## config.mk

```make
export PLATFORM = ihp-sg13g2
export DESIGN_NAME = rr_arbiter_fsm
export DESIGN_NICKNAME = d
export VERILOG_FILES = /design/src/rtl/rr_arbiter_fsm.sv
export SDC_FILE = /design/constraint.sdc
export NUM_CORES = 1
export LEC_CHECK = 0
export BUFFER_PORTS_ARGS = -buffer_cell sg13g2_buf_2
export CORE_MARGIN = 20
export CORE_UTILIZATION = 45
export CTS_CLUSTER_SIZE = 6
export DETAILED_ROUTE_END_ITERATION = 8
export PLACE_DENSITY = 0.72
export RECOVER_POWER = 100
export SETUP_SLACK_MARGIN = 0.2
export SKIP_LAST_GASP = 1
export SYNTH_ARGS = -nofsm -noshare
export SYNTH_HDL_FRONTEND = slang
export SYNTH_SLANG_ARGS = --single-unit
```

## constraint.sdc

```tcl
create_clock -name clk -period 1.2 [get_ports clk]
set_input_delay 0.12 -clock clk [delete_from_list [all_inputs] [get_ports clk]]
set_output_delay 0.12 -clock clk [all_outputs]
set_load 0.05 [all_outputs]
```

## src/rtl/rr_arbiter_fsm.sv

```systemverilog
// Round-robin arbiter with a bounded hold time per grant (IDLE / GRANT / RELEASE).
// Define RR_ARBITER_LOCK_EN to let lock[i] of the grantee suppress the hold-limit revoke.
module rr_arbiter_fsm #(
    parameter int N_REQ    = 4,
    parameter int HOLD_MAX = 8,
    localparam int IDW     = (N_REQ > 1) ? $clog2(N_REQ) : 1
) (
    input  logic             clk,
    input  logic             rst,
    input  logic [N_REQ-1:0] req,
    input  logic [N_REQ-1:0] done,
    input  logic [N_REQ-1:0] lock,
    output logic [N_REQ-1:0] gnt,
    output logic [IDW-1:0]   gnt_id,
    output logic             busy,
    output logic             timeout
);

    typedef enum logic [1:0] {
        IDLE    = 2'd0,
        GRANT   = 2'd1,
        RELEASE = 2'd2
    } state_t;

    localparam logic [7:0]     HOLD_LAST = 8'(HOLD_MAX - 1);
    localparam logic [IDW-1:0] ID_LAST   = IDW'(N_REQ - 1);
    localparam logic [IDW-1:0] ID_ONE    = IDW'(1);

    state_t             state_r, state_s;
    logic [IDW-1:0]     ptr_r, ptr_s;
    logic [7:0]         hold_r, hold_s;
    logic [N_REQ-1:0]   gnt_r, gnt_s;
    logic [IDW-1:0]     gnt_id_r, gnt_id_s;
    logic               busy_r, busy_s;
    logic               timeout_r, timeout_s;

    logic               any_req_s;
    logic [IDW-1:0]     win_id_s;
    logic               cur_done_s, cur_req_s, at_limit_s, limit_exit_s, release_s;

    // Round-robin search starting at ptr; the descending loop lets the lowest offset win.
    always_comb begin
        any_req_s = 1'b0;
        win_id_s  = '0;
        for (int k = N_REQ - 1; k >= 0; k--) begin
            any_req_s = any_req_s | req[(int'(ptr_r) + k) % N_REQ];
            win_id_s  = req[(int'(ptr_r) + k) % N_REQ] ? IDW'((int'(ptr_r) + k) % N_REQ) : win_id_s;
        end
    end

`ifdef RR_ARBITER_LOCK_EN
    // Grant-exit conditions for the current grantee, with lock holding off the hold limit.
    always_comb begin
        cur_done_s   = done[gnt_id_r];
        cur_req_s    = req[gnt_id_r];
        at_limit_s   = (hold_r == HOLD_LAST);
        limit_exit_s = at_limit_s & ~lock[gnt_id_r];
        release_s    = cur_done_s | ~cur_req_s | limit_exit_s;
    end
`else
    logic unused_lock_s;
    assign unused_lock_s = ^lock;

    // Grant-exit conditions for the current grantee.
    always_comb begin
        cur_done_s   = done[gnt_id_r];
        cur_req_s    = req[gnt_id_r];
        at_limit_s   = (hold_r == HOLD_LAST);
        limit_exit_s = at_limit_s;
        release_s    = cur_done_s | ~cur_req_s | limit_exit_s;
    end
`endif

    // State register together with the registered outputs and arbitration state.
    always_ff @(posedge clk) begin
        if (!rst) begin
            state_r   <= IDLE;
            ptr_r     <= '0;
            hold_r    <= 8'd0;
            gnt_r     <= '0;
            gnt_id_r  <= '0;
            busy_r    <= 1'b0;
            timeout_r <= 1'b0;
        end else begin
            state_r   <= state_s;
            ptr_r     <= ptr_s;
            hold_r    <= hold_s;
            gnt_r     <= gnt_s;
            gnt_id_r  <= gnt_id_s;
            busy_r    <= busy_s;
            timeout_r <= timeout_s;
        end
    end

    // Next-state logic.
    always_comb begin
        state_s = state_r;
        case (state_r)
            IDLE:    state_s = any_req_s ? GRANT : IDLE;
            GRANT:   state_s = release_s ? RELEASE : GRANT;
            RELEASE: state_s = any_req_s ? GRANT : IDLE;
            default: state_s = IDLE;
        endcase
    end

    // Next values of the registered outputs, pointer and hold counter.
    always_comb begin
        ptr_s     = ptr_r;
        hold_s    = hold_r;
        gnt_s     = gnt_r;
        gnt_id_s  = gnt_id_r;
        busy_s    = busy_r;
        timeout_s = 1'b0;
        case (state_r)
            IDLE, RELEASE: begin
                hold_s = 8'd0;
                if (any_req_s) begin
                    gnt_s    = {{(N_REQ-1){1'b0}}, 1'b1} << win_id_s;
                    gnt_id_s = win_id_s;
                    busy_s   = 1'b1;
                end else begin
                    gnt_s    = '0;
                    busy_s   = 1'b0;
                end
            end
            GRANT: begin
                if (release_s) begin
                    gnt_s     = '0;
                    busy_s    = 1'b0;
                    hold_s    = 8'd0;
                    ptr_s     = (gnt_id_r == ID_LAST) ? '0 : gnt_id_r + ID_ONE;
                    // Timeout only when the hold limit is the sole reason for leaving.
                    timeout_s = limit_exit_s & cur_req_s & ~cur_done_s;
                end else begin
                    hold_s    = at_limit_s ? hold_r : hold_r + 8'd1;
                end
            end
            default: begin
                gnt_s  = '0;
                busy_s = 1'b0;
                hold_s = 8'd0;
            end
        endcase
    end

    assign gnt     = gnt_r;
    assign gnt_id  = gnt_id_r;
    assign busy    = busy_r;
    assign timeout = timeout_r;

endmodule
```

==> qor.csv, run 1 <==
metric;value;unit
cp_num_buf_inv;2;
clk_pin_slew;0.06;ns
num_antenna_cells;0;
portBuffers;17;
final-hold-violation-count;0;
peakVddDrop;0.00402;V
holdWs;0.171;ns
critPathTopFamily;simple AND/OR/NAND/NOR gates;
fill_cells;211;
drc;0;
synth_ff_type;dfrbpq_1;
seq_power_share;68.9;%
yosys_warnings;1;
path_class;flop to flop;
switching_power;0.276;mW
tap_cells;0;
clockPowerShare;18.2;%
cts-hold-fix-buffers;0;
worstPathCellList;or4_1 > or3_1 > buf_1 > nand3_1 > buf_4 > nor2_1;
cts_max_level;2;
dpl.hpwl;2490;microns
synth.distinct_cells;25;
power_frac_comb;12.9;%
clockBufferDepth;2;
netlist_area;1860;sq um
grt_pass1_vias;910;
drtIter0Drc;53;
row_count;16;
start_kind;flop;
tritoncts;built;
worst_path_largest_cell_delay;0.20;ns
crit_slowest_cell;dfrbpq_1;
drv_fanout;0;
dr_wl_metal4;58;microns
power.internal;1.12;mW
cap_viol_max_count;0;
yosysTopAreaCellShare;52.8;%
die-height;104;microns
fin_nets;174;
grt_max_degree;9;
cts.sinks;20;
synth_most_common_cell;dfrbpq_1;
grt_use_total;4.59;%
die_area;10900;sq um
arrival;1.12;ns
insertion_delay;0.20;ns
setup_viol;0;
syn2layout_area_growth;23.0;%
grt_pass1_wl;5310;microns
ios;22;
synth_seq_cells;20;
status;complete, no violations;
cts-root-buf;buf_2;
p_leak;107;nW
layout.cells.non_filler;161;
drive_above_1_share;14.3;%
vias;875;
period_share;85.8;%
min_period;1.03;ns
place.gp.congestion;0.541;
synth.avg_cell_area;17.3;sq um
required;1.29;ns
cp_max_fo;8;
fin_util;59.1;%
placedCellCount;146;
avgViaCountPerCell;5.43;
die_w;104;microns
fin_skew;0.00748;ns
hp-class;primary input to flop;
cts_buffers;5;
tightest_slew;0.247;ns
fmax;972;MHz
overflow;0;
antenna_found_initial;0;
cp-end-kind;flop;
drv_slew;0;
metal2_length;1790;microns
synth_area_leaders;dfrbpq_1 (53%), nor2_1 (6.3%), o21ai_1 (4.9%), xor2_1 (4.7%), nand4_1 (3.5%);
postSynthCellCount;107;
floorplan.initialDensity;48.1;%
yosysSeqAreaShare;52.8;%
slew-limit-headroom;90.2;%
firstDrtPassIters;4;
finalSetupTns;0;ns
p_sw_share;19.8;%
rsz0062_at_grt;true;
ys_top_cells_by_count;dfrbpq_1 (20), nor2_1 (16), o21ai_1 (10);
ant_nets;0;
routed_wl;3230;microns
multiInputGateArea;816;sq um
coreArea;3860;sq um
synth_area_leader_cell;dfrbpq_1;
p_per_area;613;nW/um^2
regArea;987;sq um
drt-wirelength-per-cell;20.1;microns
wl_metal3;1390;microns
[kinds of logic (layout without fill, tap and decap cells)]
family	Yosys count	in the layout	share of synthesized area (%)
and+or+nand+nor	53	53	26.3
xor gates and xnor gates	8	8	6.26
AOI/OAI and AO/OA	17	17	9.38
buffers and inverters	7	42	2.83
muxes	1	1	2.05
DFF	20	20	52.8
other	1	20	0.391
[power by group through the flow]
stage / Clock, mW / Combinational, mW / Sequential (mW)
global placement: 0 / 0.174 / 0.979
global route: 0.291 / 0.198 / 0.966
finish: 0.255 / 0.180 / 0.965
floorplan: 0 / 0.0920 / 1.01
CTS: 0.267 / 0.181 / 0.965
detailed placement: 0 / 0.177 / 0.981
[placed cells by master (no fill, tap or decap), types with 5 or more instances in the layout]
cell type	count
nor2b_1	7
o21ai_1	10
tiehi	20
nor2_1	17
xor2_1	6
dfrbpq_1	16
buf_1	20
inv_1	5
buf_2	15
nand4_1	6
[worst min-delay path, stage by stage]
cell,delay [ns]
buf_2,0.06
nand2b_1,0.08
o21ai_1,0.07
[metrics by stage]
| step | area [sq um] | setup WS [ns] | power, mW |
|---|---|---|---|
| after floorplan | 2000 | 0.198 | 1.10 |
| after global placement | 2170 | 0.150 | 1.15 |
| after detailed placement | 2170 | 0.114 | 1.16 |
| after CTS | 2280 | 0.178 | 1.41 |
| after global routing | 2280 | 0.0894 | 1.45 |
| final | 2280 | 0.171 | 1.40 |
[per-layer routing]
| layer | global-route usage, % | vias to the layer above | part of all wire, % |
|---|---|---|---|
| Metal1 | - | 474 | - |
| Metal2 | 11.9 | 388 | 55 |
| Metal3 | 7.10 | 13 | 43 |
| Metal4 | 0 | 0 | 1.8 |
| Metal5 | 0 | - | 0 |
[timing repair]
action | CTS | global route
setup endpoints to repair | 8 | 18
endpoints found under the hold margin | 0 | 0
cloned | 0 | 0
pin swaps | 2 | 2
setup buffers | 5 | 2
resized for setup | 4 | 3
[path summary, 6_finish.rpt]
path,end,cells past startpoint,slack (ns),start
setup / recovery,hold_r[7],6,0.17,hold_r[5]
hold / removal,state_r[0],3,0.17,rst
hold reg to reg,hold_r[0],1,0.29,hold_r[0]
setup reg to reg,hold_r[7],6,0.17,hold_r[5]
[area by class of cell]
class	instances	share of cell area (%)
Clock buffer	8	2.94
Inverter	6	1.67
Multi-Input combinational cell	79	35.8
Sequential cell	20	43.2
Tie cell	20	6.36
Timing Repair Buffer	28	10.0
[registers in the layout (all words and copies together), names as in the netlist]
name     cells
state_r      2
gnt_id       2
timeout      1
hold_r       8
ptr_r        2
gnt          4
busy         1
Power figures use the tool's default switching activity.
==> run 2: changes to the inputs <==
Settings changed: CORE_UTILIZATION 45 to 40, PLACE_DENSITY 0.72 to 0.66.
==> run 2 against run 1 <==
Against the previous run: maximum frequency shrank 1.2%; core utilization is 6.0 points lower; worst setup slack worse by 0.012 ns; critical path depth is 1 lower; final area rose by 1.3%; sequential share of layout area is 0.39 points lower; via count down 2.3%; clock power decreased by 4%; wire length is 3.2% higher; worst hold slack about the same; highest routed layer unchanged.
==> qor.csv, run 2 (same netlist as run 1, synthesis figures left out) <==
metric;value;unit
status;complete, no violations;
path_class;flop to flop;
seq_power_share;69.6;%
clk_pin_slew;0.06;ns
cts.sinks;20;
power_frac_comb;12.8;%
peakVddDrop;0.00303;V
drive_above_1_share;19.4;%
switching_power;0.276;mW
firstDrtPassIters;4;
portBuffers;17;
fmax;961;MHz
avgViaCountPerCell;5.34;
overflow;0;
row_count;17;
grt_use_total;4.26;%
p_leak;133;nW
routed_wl;3340;microns
tightest_slew;0.257;ns
clockPowerShare;17.6;%
rsz0062_at_grt;true;
power.internal;1.11;mW
required;1.27;ns
antenna_found_initial;0;
clockBufferDepth;2;
setup_viol;0;
finalSetupTns;0;ns
final-hold-violation-count;0;
ant_nets;0;
hp-class;primary input to flop;
drv_fanout;0;
top_register;hold_r;
pre_cts_ws;0.149;ns
tritoncts;built;
coreArea;4350;sq um
dpl.hpwl;2500;microns
drtIter0Drc;38;
dr.max_layer_used;Metal4;
drc;0;
p_per_area;602;nW/um^2
timing.final.ws_setup;0.159;ns
placed_area;2170;sq um
grt_pass1_vias;919;
min_from;rst;
grt_max_degree;7;
die_area;11700;sq um
ios;22;
insertion_delay;0.20;ns
p_sw_share;19.9;%
syn2layout_area_growth;24.5;%
cp_max_fo;6;
tap_cells;0;
mostFrequentLayoutCell;tiehi;
vias;855;
wl_metal3;1480;microns
dr_wl_metal4;45;microns
cap_viol_max_count;0;
place.gp.congestion;0.538;
rrSetupSlack;0.16;ns
num_antenna_cells;0;
largest_reg_flops;8;
die_w;108;microns
grt_pass1_wl;5520;microns
period_share;86.8;%
cts_max_level;2;
placedCellCount;146;
metal2_length;1810;microns
final_cell_mix;tiehi (20), buf_1 (18), nor2_1 (15), buf_2 (15), dfrbpq_1 (14);
fin_nets;174;
min_period;1.04;ns
arrival;1.11;ns
holdWs;0.171;ns
cts_buffers;5;
slew-limit-headroom;89.7;%
cp-end-kind;flop;
fin_skew;0.00728;ns
die-height;108;microns
drv_slew;0;
drt-wirelength-per-cell;20.8;microns
timing.critical_path.from;gnt_id[0];
rr_startpoint;gnt_id[0];
start_kind;flop;
layout.cells.non_filler;160;
cts-root-buf;buf_2;
floorplan.initialDensity;42.7;%
design_area;2310;sq um
## run 2: area by class of cell
class                   instances  area (sq um)
repair buffers                 28           236
multi-input cells              79           842
fillers                       260          2040
tie cells                      20           145
flip-flops and latches         20           991
inverters                       6          38.1
clock buffers                   7          59.9
## run 2: metal layers
layer	global-route usage [%]	up-vias
Metal3	7.08	15
Metal5	0	-
Metal1	-	479
Metal4	0	0
Metal2	10.4	361
## run 2: through the flow
| step | total power [mW] | util [%] |
|---|---|---|
| after floorplan | 1.10 | - |
| after global placement | 1.15 | 49.8 |
| after detailed placement | 1.16 | 49.8 |
| final | 1.39 | 53.1 |
| after global routing | 1.45 | 53.1 |
| after CTS | 1.40 | 52.4 |
## run 2: repair_timing
| item | in CTS | in global routing |
|---|---|---|
| endpoints found under the setup margin | 7 | 19 |
| pin swaps | 4 | 9 |
| setup buffers | 5 | 2 |
| hold buffers | 0 | 0 |
| gates resized for setup | 3 | 16 |
## run 2: worst paths after layout
kind           endpoint  cells past startpoint
max reg2reg      gnt[3]                      5
min reg2reg      gnt[2]                      2
min          state_r[0]                      3
max              gnt[3]                      5
## run 2: worst max-delay path, stage by stage (launching register included)
cell,delay [ns]
dfrbpq_1,0.26
inv_4,0.05
mux4_1,0.25
buf_1,0.16
nand4_1,0.14
o21ai_1,0.06
## run 2: power by group through the flow
stage | clock network, mW | registers, mW | logic, mW
detailed placement | 0 | 0.982 | 0.176
global placement | 0 | 0.980 | 0.173
CTS | 0.258 | 0.965 | 0.179
global route | 0.285 | 0.969 | 0.199
finish | 0.244 | 0.968 | 0.179
floorplan | 0 | 1.01 | 0.0920
==> run 3: changes to the inputs <==
Clock period 1.2 ns to 1.1 ns, I/O delays scaled along.
==> run 3 against run 2 <==
Against the previous run: core utilization is 2.7 points higher; worst setup slack got worse by 0.073 ns; final area is 5.0% higher; critical path type unchanged; largest cell class unchanged.
==> qor.csv, run 3 (same netlist as run 1, synthesis figures left out) <==
metric;value;unit
tightest_slew;0.338;ns
ios;22;
final-hold-violation-count;0;
final_cell_mix;buf_1 (28), tiehi (20), buf_2 (19);
avgViaCountPerCell;5.37;
die-height;108;microns
dr_wl_metal4;131;microns
die_w;108;microns
insertion_delay;0.20;ns
grt_max_degree;9;
start_kind;flop;
rsz0062_at_grt;true;
vias;935;
drive_above_1_share;21.8;%
cp-end-kind;flop;
clk_pin_slew;0.06;ns
p_leak;128;nW
row_count;17;
cts_buffers;5;
firstDrtPassIters;4;
overflow;0;
antenna_found_initial;0;
p_per_area;644;nW/um^2
cts-root-buf;buf_2;
slew-limit-headroom;86.5;%
cp_max_fo;3;
hp-class;primary input to flop;
status;complete, no violations;
coreArea;4350;sq um
cts-hold-fix-buffers;0;
drc;0;
mostFrequentLayoutCell;buf_1;
top_register;hold_r;
routed_wl;3670;microns
setup_viol;0;
cts_max_level;2;
tritoncts;built;
drtIter0Drc;89;
floorplan.initialDensity;42.7;%
fin_skew;0.00721;ns
metal2_length;2040;microns
tap_cells;0;
drv_slew;0;
cts.sinks;20;
arrival;1.09;ns
grt_pass1_vias;945;
wl_metal3;1490;microns
fmax;986;MHz
grt_use_total;4.49;%
design_area;2430;sq um
die_area;11700;sq um
dpl.hpwl;2640;microns
ant_nets;0;
fin_nets;187;
timing.final.ws_setup;0.0859;ns
peakVddDrop;0.00461;V
finalSetupTns;0;ns
required;1.18;ns
fill_cells;249;
placed_area;2180;sq um
period_share;92.2;%
p_total;1.56;mW
grt_pass1_wl;5750;microns
largest_reg_flops;8;
holdWs;0.134;ns
drv_fanout;0;
place.gp.congestion;0.533;
clockBufferDepth;2;
pre_cts_ws;0.0450;ns
num_antenna_cells;0;
path_class;flop to flop;
portBuffers;17;
drt-wirelength-per-cell;21.1;microns
min_period;1.01;ns
syn2layout_area_growth;30.8;%
cap_viol_max_count;0;
## run 3: cell count changes in the layout (fill, tap and decap cells not counted), sizes merged
cell	delta
buf	+14
## run 3: where the power goes
part / switching, mW / internal [mW]
Sequential: 0.0174 / 1.03
Clock: 0.164 / 0.121
Combinational: 0.139 / 0.0918
## run 3: worst max-delay path, stage by stage, from the launching register on
cell	delay, ns
dfrbpq_1	0.20
or4_1	0.20
or3_1	0.16
a21o_1	0.16
buf_1	0.08
buf_1	0.06
nor2_1	0.04
## run 3: cell type report
type	count	area [sq um]	area share, %
clock buffer	8	67.1	2.77
tie	20	145	5.98
sequential	20	992	40.9
inverter	6	39.9	1.64
multi-input combinational	79	846	34.8
timing repair buffer	41	337	13.9
## run 3: metal layers
metal   vias up  part of all wire [%]  track usage [%]
Metal1      504                     -                -
Metal3       31                    41             6.45
Metal4        0                   3.6                0
Metal2      400                    56             12.3
Metal5        -                     0                0
## run 3: through the flow
step | cells | util [%]
after floorplan | 126 | -
after global placement | 147 | 50.0
after detailed placement | 147 | 50.0
after CTS | 166 | 54.6
after global routing | 174 | 55.8
final | 174 | 55.8
## run 3: worst paths after layout
check             startpoint    endpoint  slack [ns]  depth (start not counted)
hold reg to reg       gnt[0]      gnt[0]        0.30                          2
hold / removal           rst  state_r[0]        0.13                          3
setup / recovery   hold_r[5]  state_r[1]        0.09                          6
setup reg to reg   hold_r[5]  state_r[1]        0.09                          6
## run 3: timing repair
item,in CTS,in global routing
setup endpoints to repair,17,20
resized for setup,10,14
setup buffers,11,8
hold endpoints to repair,0,0
pin swaps,7,11
